--- src/rtl/conv1x1_pkg.sv ---
// Shared constants and types for the conv1x1 result path.
package conv1x1_pkg;

    // Default conv operand width and FIFO depth.
    localparam int DEF_WIDTH = 16;
    localparam int DEF_DEPTH = 4;

    // Conv result width (full-precision product plus bias).
    localparam int RES_W = 2 * DEF_WIDTH;

    typedef logic [RES_W-1:0] res_t;

    // Width of a counter that must represent 0..depth inclusive.
    function automatic int cnt_w(input int depth);
        return $clog2(depth + 1);
    endfunction

endpackage

--- src/rtl/conv1x1_result_fifo.sv ---
// Result FIFO: storage, wrap-around pointers, occupancy and full/empty.
// The head is presented combinationally from storage; a write is never
// bypassed to the output, so a result appears one cycle after capture.
module conv1x1_result_fifo
    import conv1x1_pkg::*;
#(
    parameter  int DW    = RES_W,
    parameter  int DEPTH = DEF_DEPTH,
    localparam int AW    = $clog2(DEPTH),
    localparam int CW    = cnt_w(DEPTH)
) (
    input  logic          clk,
    input  logic          rst_n,
    input  logic          push,
    input  logic [DW-1:0] wdata,
    input  logic          rd_ready,
    output logic          rd_valid,
    output logic [DW-1:0] rdata,
    output logic [CW-1:0] count,
    output logic          full,
    output logic          drop
);

    logic [DW-1:0] mem [DEPTH];
    logic [AW-1:0] wr_ptr;
    logic [AW-1:0] rd_ptr;
    logic          empty;
    logic          pop;
    logic          wr_en;

    assign empty    = (count == '0);
    assign full     = (count == CW'(DEPTH));
    assign pop      = !empty && rd_ready;
    // A full FIFO still takes a result when the head leaves in the same cycle.
    assign wr_en    = push && (!full || pop);
    assign drop     = push && full && !pop;
    assign rd_valid = !empty;
    assign rdata    = empty ? '0 : mem[rd_ptr];

    // Storage write; contents are don't-care until a pointer reaches them.
    always_ff @(posedge clk) begin
        if (wr_en) begin
            mem[wr_ptr] <= wdata;
        end
    end

    // Pointers wrap naturally (DEPTH is a power of two); count never exceeds DEPTH.
    always_ff @(posedge clk or negedge rst_n) begin
        if (!rst_n) begin
            wr_ptr <= '0;
            rd_ptr <= '0;
            count  <= '0;
        end else begin
            if (wr_en) begin
                wr_ptr <= wr_ptr + AW'(1);
            end
            if (pop) begin
                rd_ptr <= rd_ptr + AW'(1);
            end
            case ({wr_en, pop})
                2'b10:   count <= count + CW'(1);
                2'b01:   count <= count - CW'(1);
                default: count <= count;
            endcase
        end
    end

endmodule

--- src/rtl/conv1x1_result_sink.sv ---
// Receiving end of the conv1x1 datapath: buffers every result, re-presents it
// on a valid/ready stream and hands out credit so no result is ever dropped.
// Protocol violations (over-issue, spurious result, overflow) raise a sticky err.
module conv1x1_result_sink
    import conv1x1_pkg::*;
#(
    parameter  int WIDTH = DEF_WIDTH,
    parameter  int DEPTH = DEF_DEPTH,
    localparam int CW    = cnt_w(DEPTH)
) (
    input  logic               clk,
    input  logic               rst_n,
    input  logic               issue,
    output logic               credit_ok,
    input  logic               valid_out,
    input  logic [2*WIDTH-1:0] y,
    output logic               m_valid,
    output logic [2*WIDTH-1:0] m_data,
    input  logic               m_ready,
    output logic [CW-1:0]      count,
    output logic               err
);

    logic [CW-1:0] infl;
    logic          infl_zero;
    logic          infl_full;
    logic [CW:0]   committed;
    logic          fifo_full;
    logic          fifo_drop;
    logic          err_set;

    conv1x1_result_fifo #(
        .DW    (2 * WIDTH),
        .DEPTH (DEPTH)
    ) u_fifo (
        .clk      (clk),
        .rst_n    (rst_n),
        .push     (valid_out),
        .wdata    (y),
        .rd_ready (m_ready),
        .rd_valid (m_valid),
        .rdata    (m_data),
        .count    (count),
        .full     (fifo_full),
        .drop     (fifo_drop)
    );

    assign infl_zero = (infl == '0);
    assign infl_full = (infl == CW'(DEPTH));

    // Credit covers both stored results and results still inside the conv
    // pipe; it depends on registers only so issue never loops back into it.
    assign committed = {1'b0, count} + {1'b0, infl};
    assign credit_ok = (committed < (CW+1)'(DEPTH));

    assign err_set = (issue && !credit_ok) || (valid_out && infl_zero) || fifo_drop;

    // In-flight tracking: issue adds, a returning result retires; both cancel.
    always_ff @(posedge clk or negedge rst_n) begin
        if (!rst_n) begin
            infl <= '0;
        end else if (issue && !valid_out && !infl_full) begin
            infl <= infl + CW'(1);
        end else if (!issue && valid_out && !infl_zero) begin
            infl <= infl - CW'(1);
        end
    end

    // Sticky violation flag; only reset clears it.
    always_ff @(posedge clk or negedge rst_n) begin
        if (!rst_n) begin
            err <= 1'b0;
        end else if (err_set) begin
            err <= 1'b1;
        end
    end

    // Unused-bit guard for the full flag: occupancy is exported via count.
    logic unused_full;
    assign unused_full = fifo_full;

endmodule

--- config.mk ---
export PLATFORM = asap7
export DESIGN_NAME = conv1x1_result_sink
export DESIGN_NICKNAME = d
export VERILOG_FILES = /design/src/rtl/conv1x1_pkg.sv /design/src/rtl/conv1x1_result_fifo.sv /design/src/rtl/conv1x1_result_sink.sv
export SDC_FILE = /design/constraint.sdc
export NUM_CORES = 1
export LEC_CHECK = 0
export BUFFER_PORTS_ARGS = -buffer_cell BUFx2_ASAP7_75t_R
export CAP_MARGIN = 20
export CORE_MARGIN = 1
export CORE_UTILIZATION = 62
export CORNER = TC
export DETAILED_ROUTE_END_ITERATION = 10
export PLACE_DENSITY = 0.86
export SYNTH_ARGS = -nofsm -noshare
export SYNTH_HDL_FRONTEND = slang
export SYNTH_HIERARCHICAL = 1
export SYNTH_MINIMUM_KEEP_SIZE = 0
export SYNTH_SLANG_ARGS = --single-unit
--- constraint.sdc ---
# times in ps, capacitances in fF
create_clock -name clk -period 580 [get_ports clk]
set_clock_uncertainty 5 [all_clocks]
set_input_delay 58 -clock clk [delete_from_list [all_inputs] [get_ports clk]]
set_output_delay 58 -clock clk [all_outputs]
set_load 3 [all_outputs]
# After elaboration in Yosys (flattened, before gate mapping)
# Memory sizes are Yosys's and may differ from the RTL's.
# Index checks and enable logic that the tools add are counted.
# word_totals
register_bits,11
mem_bits_rw,128
input_bits,37
out_inout_bits,38
elab_cells,49
n_memories,1
# classes
add_sub_neg,7
order_cmp,1
eq_ne,4
muxes,6
n_reduce_logical,25
# memory_table
name,words,word_bits,rd,rd_ports_with_merged_regs,write_ports,line_no,source
u_fifo.mem,4,32,1,0,1,conv1x1_result_fifo.sv:24,logic [DW-1:0] mem [DEPTH];
# ops
operator,count
2-to-1 mux 32 bit,1
logical AND 1 bit,10
logical NOT 1 bit,8
"adder 3 x 1 -> 3 bit, second input constant",2
"equality test 3 bit, second input constant",2
logical NOT 3 bit,2
2-to-1 mux 3 bit,2
one-hot mux 3 bit (2 select lines),1
"subtractor 3 x 1 -> 3 bit, second input constant",2
"adder 2 x 1 -> 2 bit, second input constant",2
adder 3 x 3 -> 4 bit,1
"< comparator 4 x 3 -> 1 bit, second input constant",1
nonzero test 2 bit,2
logical OR 1 bit,3
"equality test 2 x 1 -> 1 bit, second input constant",1
"equality test 2 bit, second input constant",1
2-to-1 mux 1 bit,2

# Depth between registers and ports, before layout
# Gate-level depths: netlist of run 1.
# logic_depth
word_depth,7
depth_mapped,7
ltp_nobuf,6

# Hierarchy
# Netlist of run 1, hierarchy kept.
# by_module_without_submodules
module,n_inst,cells_each,area_per_inst_um2,seq_area_each_um2
conv1x1_result_fifo,1,727,93.385,39.978
conv1x1_result_sink,1,36,4.272,1.516

# Worst setup path after synthesis of run 1
# OpenSTA, ideal clock, no wires.
# synth_path
kind,register to output
start,reg u_fifo.count[0]
end,out m_data[22]
arrival_ps,217.1
required_time_ps,517.0
path_slack_ps,299.9
path_stages_with_launch,5
n_path_buf,1
path_cell_list,DFFASRHQNx1 -> AND2x4 -> NAND2x1 -> BUFx2 -> OA21x2
# synth_via
elab_chain_cells,2
# synth_rtl
item,line_no,source
from (decl),conv1x1_result_fifo.sv:19,"output logic [CW-1:0] count,"
from (signal assigned),conv1x1_result_fifo.sv:61,2'b10: count <= count + CW'(1);
from (signal assigned),conv1x1_result_fifo.sv:62,2'b01: count <= count - CW'(1);
from (signal assigned),conv1x1_result_fifo.sv:63,default: count <= count;
logical NOT 3 bit,conv1x1_result_fifo.sv:31,assign empty = (count == '0);
2-to-1 mux 32 bit,conv1x1_result_fifo.sv:38,assign rdata = empty ? '0 : mem[rd_ptr];
to (decl),conv1x1_result_sink.sv:18,"output logic [2*WIDTH-1:0] m_data,"
# No other way between the ends.

# Worst setup path in the final report of run 1
# layout_path
start,reg u_fifo.count[0]
end,out m_data[5]
# Same word-level chain as after synthesis.

==> results.json, run 1 <==
{
  "synth-seq-area-share_pct": 42.5,
  "fp.dieH_um": 14.6,
  "ys.flop_type": "DFFHQNx1",
  "finalCritPeriodShare_pct": 81.4,
  "grt_first_pass_wirelength_um": 2940,
  "p_leak_uw": 0.0907,
  "tightest_slew_ps": 280,
  "avgSynthCellArea_um2": 0.128,
  "crit_required_ps": 517,
  "clock_latency_ps": 82,
  "hold_viol": 0,
  "synth_most_common_cell": "DFFHQNx1",
  "nets": 883,
  "relSlewSlack_pct": 12.3,
  "cts_max_level": 4,
  "path_buf_inv": 1,
  "postPlaceCellArea_um2": 101,
  "cts_tree": "done",
  "place_congestion": 0.540,
  "cts_buffer_depth": 2,
  "grtUsageTotal_pct": 10.6,
  "wl_per_cell_um": 1.88,
  "pre_cts_ws_ps": 181,
  "cap_violations": 0,
  "hp-class": "in2reg",
  "utilization_pct": 70.8,
  "worstPathCellList": "AND2x4 -> NAND2x1 -> OA21x2 -> BUFx2",
  "path_max_fanout": 34,
  "drc_errors": 0,
  "syn-cell-area_um2": 97.7,
  "yosysUniqueCellTypes": 34,
  "firstDrtPassIters": 4,
  "wl_m4_um": 202,
  "antenna_cells": 0,
  "yosys-top-cells-count": "DFFHQNx1 (128), NAND2x1 (102), OA21x2 (102)",
  "vias": 6818,
  "core_um2": 155,
  "slew_violations": 0,
  "ys_warn_count": 33,
  "io_buffers": 74,
  "power_uw": 1800,
  "arrival_ps": 409,
  "ios": 75,
  "cts_root_buf": "BUFx4",
  "m3_length_um": 876,
  "synth_area_leaders": "DFFHQNx1 (38%), OA21x2 (11%), NAND2x1 (9.1%), OA211x2 (7.9%), DFFASRHQNx1 (4.3%)",
  "drive_gt1_share_pct": 42.8,
  "worstSetupStartpointType": "flop",
  "status": "finished clean",
  "wirelength_um": 1790,
  "drt_iter0_markers": 176,
  "num_rows": 46,
  "final_cell_area_um2": 110,
  "clock-sinks": 139,
  "hpwl_um": 1090,
  "m2Wirelength_um": 660,
  "synth_top_area_share_pct": 38.2,
  "tns_ps": 0,
  "die_area_um2": 212,
  "grt_pass1_vias": 6520,
  "cts.clk_slew.worst_paths_ps": 15,
  "gr-total-overflow": 0,
  "fin_ws_ps": 108,
  "rsz0062_at_grt": "false",
  "path_delay_family": "simple AND/OR/NAND/NOR gates",
  "area_delta_synth_final_pct": 12.3,
  "fmax_ghz": 2.12,
  "slowest_delay_ps": 122,
  "via_per_inst": 7.18,
  "powerDensity_nw_per_um2": 16400,
  "slowest_stage": "NAND2x1",
  "synth_seq_cells": 139,
  "synthArstFlopShare_pct": 7.91,
  "path_class": "reg2out",
  "fp.dieW_um": 14.6,
  "worstSetupEndpointType": "primary output",
  "min_period_ps": 472,
  "ant_nets": 0,
  "numCtsBuffers": 17,
  "ir_worst_vdd_mv": 5.39,
  "yosysTopAreaCell": "DFFHQNx1",
  "syn_inst": 763,
  "setup_violations": 0,
  "grt_max_degree": 89,
  "start_util_pct": 63.0
}
-- stage by stage --
step	hold slack [ps]	instances
6_report	10.3	950
2_1_floorplan	31.8	772
5_1_grt	8.48	950
3_3_place_gp	57.3	883
3_5_place_dp	57.5	883
4_1_cts	7.15	950
-- per-layer routing --
metal | global-route usage, % | share of wire [%] | vias up
M1 | - | - | 2705
M2 | 23.7 | 37 | 3610
M3 | 21.5 | 49 | 448
M4 | 3.27 | 11 | 55
M5 | 3.25 | 2.8 | 0
M6 | 0 | 0 | 0
M7 | 0 | 0 | -
-- what timing repair did --
| item | CTS | global route |
|---|---|---|
| endpoints found under the setup margin | 0 | 0 |
| setup buffers | 0 | 0 |
| resized for setup | 0 | 0 |
| hold buffers | 36 | 0 |
| hold endpoints to repair | 74 | 0 |
-- layout by cell type (no fill, tap or decap), types with 5 or more instances in the layout --
master       instances
AND3x1              39
AO21x1              36
AO21x2              31
BUFx10              22
BUFx2              112
BUFx3                6
DFFASRHQNx1         11
DFFHQNx1           128
INVx1               82
NAND2x1            102
NOR2x1              35
OA211x2             66
OA21x2             102
OR3x1               36
TIEHIx1             11
XNOR2x2              5
-- flip-flops by register name, indices dropped and copies added (netlist names) --
register	count
err	1
infl	3
u_fifo/rd_ptr	2
u_fifo/mem	128
u_fifo/count	3
u_fifo/wr_ptr	2
-- where the power goes --
part	switching [µW]	internal, µW	total [µW]
logic	427	450	877
clock network	106	197	303
registers	84.3	538	623
-- path summary, 6_finish.rpt --
kind | slack (ps) | end | from | cells past startpoint
max in group asynchronous | 531 | u_fifo/rd_ptr[0] | rst_n | 4
min in group asynchronous | 16 | u_fifo/count[1] | rst_n | 4
worst min-delay path | 10 | u_fifo/rd_ptr[0] | m_ready | 3
worst min register to register | 61 | u_fifo/mem[1][0] | u_fifo/mem[1][0] | 2
worst max register to register | 182 | u_fifo/mem[3][17] | u_fifo/count[2] | 5
worst max-delay path | 108 | m_data[5] | u_fifo/count[0] | 4
-- worst register-to-register path, stage by stage (launching register included) --
cell and delay [ps]:
DFFASRHQNx1 86, NOR2x1 30, AO211x2 83, NOR2x1 89, BUFx3 56, OA21x2 42
-- area by class of cell --
type	count	area (µm²)
Clock inverter	1	0.0729
Inverter	83	3.66
Fill cell	788	45.3
Clock buffer	30	5.64
Sequential cell	139	41.5
Multi-Input combinational cell	476	46.8
Tap cell	92	2.68
Timing Repair Buffer	118	8.84
Tie cell	11	0.481
-- cells by family (layout without fill, tap and decap cells) --
family                   Yosys count  after routing  share of synthesized area (%)
AO/OA/AOI/OAI                    243            243                           26.2
flip-flops                       139            139                           42.5
other                              2             11                         0.0896
adder cells (fa/ha/maj)            1              1                          0.134
AND/OR/NAND/NOR                  225            225                           20.4
buffers and inverters            146            232                           9.54
XOR/XNOR                           7              7                           1.16
Power figures use the tool's default switching activity.
==> run 2: changes to the inputs <==
Settings changed: CORE_UTILIZATION 62 to 54, PLACE_DENSITY 0.86 to 0.79.
Clock period 580 ps to 415 ps, I/O delays scaled along.
==> run 2 against run 1 <==
Against the previous run: die area rose by 13%; cell count grew 5.1%; largest cell class unchanged; clock-buffer cell count shrank 1; clock power up 31%; sequential share of layout area shrank 0.97 points; global-route usage down 0.47 points; wire length grew 9.4%; sequential cell count unchanged; critical endpoint is now m_data[31]; via count is 4.7% higher; design area grew 2.6%; combinational power up 41%.
==> results.json, run 2 (synthesis results as in run 1) <==
{
  "ant_nets": 0,
  "largest_reg_flops": 128,
  "wirelength_um": 1960,
  "final_common_cell": "BUFx2",
  "min_period_ps": 391,
  "intPower_uw": 1630,
  "area_delta_synth_final_pct": 15.2,
  "p_sw_uw": 879,
  "cap_violations": 0,
  "power_frac_seq_pct": 34.7,
  "fp.dieW_um": 15.4,
  "status": "finished clean",
  "slowest_stage": "DFFASRHQNx1",
  "cts_max_level": 4,
  "place_congestion": 0.530,
  "clock-sinks": 139,
  "grt_pass1_vias": 6912,
  "path_class": "reg2out",
  "powerDensity_nw_per_um2": 22300,
  "worstSetupStartpointType": "flop",
  "path_delay_family": "flip-flops",
  "drive_gt1_share_pct": 45.6,
  "cts.clk_slew.worst_paths_ps": 16,
  "vias": 7137,
  "nets": 924,
  "worstSetupEndpointType": "primary output",
  "rsz0062_at_grt": "false",
  "finalCritPeriodShare_pct": 94.3,
  "setup_violations": 0,
  "path_max_fanout": 35,
  "hold_viol": 0,
  "die_area_um2": 239,
  "cts_buffer_depth": 2,
  "reg_top3": "u_fifo/mem: 128 flops, infl: 3 flops, u_fifo/count: 3 flops",
  "ios": 75,
  "grtUsageTotal_pct": 10.1,
  "firstDrtPassIters": 5,
  "fmax_ghz": 2.56,
  "io_buffers": 74,
  "grt_first_pass_wirelength_um": 3190,
  "worstPathCellList": "AND2x4 -> NAND2x1 -> BUFx3 -> OA21x2 -> BUFx2",
  "drt_iter0_markers": 239,
  "numCtsBuffers": 17,
  "antenna_cells": 0,
  "cts_tree": "done",
  "hpwl_um": 1170,
  "tightest_slew_ps": 157,
  "layout_common_cells": "BUFx2 (149), DFFHQNx1 (128), NAND2x1 (102), OA21x2 (102), INVx1 (81)",
  "slew_violations": 0,
  "fp.dieH_um": 15.4,
  "gr-total-overflow": 0,
  "final_cell_area_um2": 113,
  "via_per_inst": 7.15,
  "ir_worst_vdd_mv": 5.14,
  "drc_errors": 0,
  "regMostFlops": "u_fifo/mem",
  "switching_share_pct": 35.1,
  "power_frac_clock_pct": 15.9,
  "clock_latency_ps": 84,
  "core_um2": 177,
  "relSlewSlack_pct": 51.0,
  "start_util_pct": 55.1,
  "power_uw": 2510,
  "grt_max_degree": 85,
  "crit_required_ps": 369,
  "tns_ps": 0,
  "hp-class": "in2reg",
  "p_leak_uw": 0.0932,
  "arrival_ps": 345,
  "cts_root_buf": "BUFx4",
  "path_buf_inv": 2,
  "pwr-share-comb_pct": 49.4,
  "postPlaceCellArea_um2": 102,
  "num_rows": 49,
  "slowest_delay_ps": 85,
  "wl_per_cell_um": 1.96
}
-- run 2: timing repair --
action / in CTS / in global routing
hold endpoints to repair: 110 / 1
gates resized for setup: 0 / 1
setup endpoints to repair: 0 / 32
setup buffers: 0 / 0
hold buffers: 71 / 1
-- run 2: layout make-up --
| class | count | area (µm²) |
|---|---|---|
| fillers | 907 | 64.7 |
| clock inverters | 3 | 0.219 |
| flip-flops and latches | 139 | 41.5 |
| inverters | 83 | 3.67 |
| repair buffers | 159 | 12.0 |
| well taps | 98 | 2.86 |
| multi-input cells | 476 | 46.8 |
| clock buffers | 29 | 5.07 |
| tie cells | 11 | 0.481 |
-- run 2: layer usage --
layer  part of all wire [%]  routed length, µm  vias to the layer above  GRT usage [%]
M1                        -                  -                     2787              -
M2                       37                728                     3845           22.3
M3                       51               1010                      446           21.3
M4                      8.6                168                       59           2.41
M5                      2.8                 54                        0           3.22
M6                        0                  0                        0              0
M7                        0                  0                        -              0
-- run 2: worst paths after layout --
| kind | start | endpoint | slack, ps | cells after the start |
|---|---|---|---|---|
| max in group asynchronous | rst_n | u_fifo/rd_ptr[0] | 365 | 5 |
| worst max-delay path | u_fifo/count[0] | m_data[31] | 24 | 5 |
| worst min register to register | u_fifo/mem[1][0] | u_fifo/mem[1][0] | 61 | 2 |
| worst min-delay path | y[31] | u_fifo/mem[1][31] | 8 | 4 |
| worst max register to register | u_fifo/count[2] | u_fifo/mem[2][5] | 112 | 5 |
| min in group asynchronous | rst_n | infl[2] | 15 | 5 |
-- run 2: worst min-delay path, cell delays in order --
cell and delay [ps]:
BUFx2 15, BUFx2 20, AND3x1 16, AO21x1 17
-- run 2: power by group through the flow --
stage | registers, µW | logic [µW] | clock network [µW]
4_1_cts | 870 | 1240 | 400
5_1_grt | 880 | 1290 | 412
2_1_floorplan | 867 | 1060 | 0
6_report | 870 | 1240 | 398
3_3_place_gp | 879 | 1210 | 0
3_5_place_dp | 882 | 1220 | 0
-- run 2: stage by stage --
step | instances | setup WS (ps) | util [%] | hold slack [ps]
2_1_floorplan | 772 | 151 | - | 15.3
3_3_place_gp | 894 | 103 | 57.5 | 41.6
3_5_place_dp | 894 | 101 | 57.5 | 42.0
4_1_cts | 997 | 9.54 | 63.5 | 0.0408
5_1_grt | 998 | 10.4 | 63.5 | 2.68
6_report | 998 | 23.7 | 63.5 | 8.28
==> run 3: changes to the inputs <==
Settings changed: SLEW_MARGIN set to 20, SYNTH_HIERARCHICAL 1 to unset, SYNTH_MINIMUM_KEEP_SIZE 0 to unset.
==> run 3 against run 2 <==
Against the previous run: clock-buffer cell count stayed put; non-clock buffer count down 6; first-iteration DRC count down 8.8%; combinational power fell by 4%; power shrank 0.56%; sequential cell count stayed put.
==> results.json, run 3 <==
{
  "holdCritStartpoint": "y[18]",
  "ir_worst_vdd_mv": 5.70,
  "drc_errors": 0,
  "cts_max_level": 4,
  "ys.flop_type": "DFFHQNx1",
  "layout_common_cells": "BUFx2 (148), DFFHQNx1 (128), NAND2x1 (102)",
  "min_period_ps": 393,
  "syn-cell-area_um2": 96.9,
  "r2r_start": "u_fifo.count[2]",
  "setup_violations": 0,
  "synth_top_area_share_pct": 38.5,
  "cts_root_buf": "BUFx4",
  "r2r_cells": 5,
  "synth_seq_cells": 139,
  "largest_reg_flops": 128,
  "m2Wirelength_um": 703,
  "hp-class": "in2reg",
  "ff_latch_area_um2": 41.5,
  "postCtsSetupRepairBufs": 0,
  "wirelength_um": 1910,
  "ios": 75,
  "numCtsBuffers": 17,
  "hold_viol": 0,
  "area_delta_synth_final_pct": 15.9,
  "syn_inst": 755,
  "tns_ps": 0,
  "yosysTopAreaCell": "DFFHQNx1",
  "finalCritPeriodShare_pct": 94.7,
  "pre_cts_ws_ps": 95.3,
  "powerDensity_nw_per_um2": 22200,
  "num_rows": 49,
  "min_delay_path_depth": 4,
  "clock_latency_ps": 83,
  "p_leak_uw": 0.0929,
  "core_um2": 176,
  "cts_tree": "done",
  "arrival_ps": 347,
  "wl_m4_um": 184,
  "worstSetupStartpointType": "flop",
  "grt_max_degree": 93,
  "reg_top3": "u_fifo.mem: 128 flops, infl: 3 flops, u_fifo.count: 3 flops",
  "m3_length_um": 954,
  "fin_ws_ps": 22.0,
  "final_cell_area_um2": 112,
  "nets": 912,
  "synth-seq-area-share_pct": 42.8,
  "vias": 7135,
  "drt_iter0_markers": 218,
  "ys_warn_count": 1,
  "worstPathCellList": "AND2x4 -> NAND2x1 -> BUFx3 -> OA21x2 -> BUFx2",
  "ant_nets": 0,
  "clock-sinks": 139,
  "fp.dieW_um": 15.4,
  "slew_violations": 0,
  "io_buffers": 74,
  "via_per_inst": 7.24,
  "gr-total-overflow": 0,
  "relSlewSlack_pct": 40.9,
  "cts.clk_slew.worst_paths_ps": 15,
  "synth_most_common_cell": "DFFHQNx1",
  "path_class": "reg2out",
  "crit_path_start": "u_fifo.count[1]",
  "tightest_slew_ps": 189,
  "synth_area_leaders": "DFFHQNx1 (39%), OA21x2 (10%), NAND2x1 (9.2%), OA211x2 (8.2%), DFFASRHQNx1 (4.3%)",
  "yosys-top-cells-count": "DFFHQNx1 (128), NAND2x1 (102), OA21x2 (98)",
  "path_delay_family": "flip-flops",
  "worstSetupEndpointType": "primary output",
  "cts_buffer_depth": 2,
  "yosysUniqueCellTypes": 30,
  "grtUsageTotal_pct": 9.93,
  "grt_first_pass_wirelength_um": 3140,
  "antenna_cells": 0,
  "die_area_um2": 237,
  "cap_violations": 0,
  "path_buf_inv": 2,
  "grt_pass1_vias": 6671,
  "hpwl_um": 1150,
  "path_max_fanout": 35,
  "place_congestion": 0.534,
  "worstSetupPathDepth": 5,
  "fillers": 867,
  "status": "finished clean",
  "fp.dieH_um": 15.4,
  "synthArstFlopShare_pct": 7.91,
  "slowest_delay_ps": 88,
  "start_util_pct": 54.9,
  "avgSynthCellArea_um2": 0.128,
  "rsz0062_at_grt": "false",
  "fmax_ghz": 2.54,
  "drive_gt1_share_pct": 44.5,
  "regMostFlops": "u_fifo.mem",
  "crit_required_ps": 369,
  "slowest_stage": "DFFASRHQNx1",
  "multi_input_area_um2": 46.9,
  "postPlaceCellArea_um2": 101,
  "firstDrtPassIters": 4,
  "wl_per_cell_um": 1.94,
  "final_common_cell": "BUFx2",
  "whs_ps": 8.02
}
## run 3: changes by cell type after synthesis, sizes merged, moves of 2 or more
cell / change
OR3: +2
INV: -5
AND3: -2
OA21: -4
XOR2: +2
OA211: +2
XNOR2: -2
AOI211: +2
## run 3: through the flow
step                      util [%]  std cells  power (µW)
after global placement        57.5        885        2040
final                         63.6        985        2490
after global routing          63.6        985        2570
after detailed placement      57.5        885        2060
after CTS                     63.6        985        2490
after floorplan                  -        765        1900
## run 3: final timing paths
kind                                endpoint  slack (ps)
hold reg to reg            u_fifo.mem[1][17]          61
setup / recovery                  m_data[14]          22
setup reg to reg           u_fifo.mem[2][28]          87
min in group asynchronous                err          17
max in group asynchronous   u_fifo.rd_ptr[0]         365
hold / removal             u_fifo.mem[1][18]           8
## run 3: cells by family after synthesis
logic type / after synthesis / share of synthesized area, %
AO/OA/AOI/OAI: 243 / 26.6
XOR/XNOR: 7 / 1.16
buffers and inverters: 140 / 8.73
flip-flops: 139 / 42.8
other: 1 / 0.0452
AND/OR/NAND/NOR: 225 / 20.7
## run 3: cell type report
class	count	area share (%)
multi-input combinational	475	41.8
sequential	139	37.0
timing repair buffer	153	10.2
clock buffer	29	4.94
inverter	78	3.05
tap	98	2.55
tie	11	0.429
clock inverter	2	0.130
## run 3: power breakdown
group | switching (µW) | total, µW | internal, µW
combinational | 586 | 1190 | 608
sequential | 122 | 874 | 752
clock | 149 | 423 | 274
total | 856 | 2490 | 1630
## run 3: tightest hold or removal path, stage by stage
cell and delay (ps):
BUFx2 15, BUFx2 20, AND3x1 16, AO21x1 17
## run 3: layer usage
metal  track usage (%)  vias up  share of wire [%]
M4                2.59       70                9.6
M6                   0        0                  0
M3                20.3      421                 50
M5                3.27        0                3.4
M2                22.1     3873                 37
M7                   0        -                  0
M1                   -     2771                  -
## run 3: what timing repair did
action	in CTS	in global routing
endpoints found under the hold margin	108	0
hold buffers	69	0
endpoints found under the setup margin	0	32
gates resized for setup	0	1
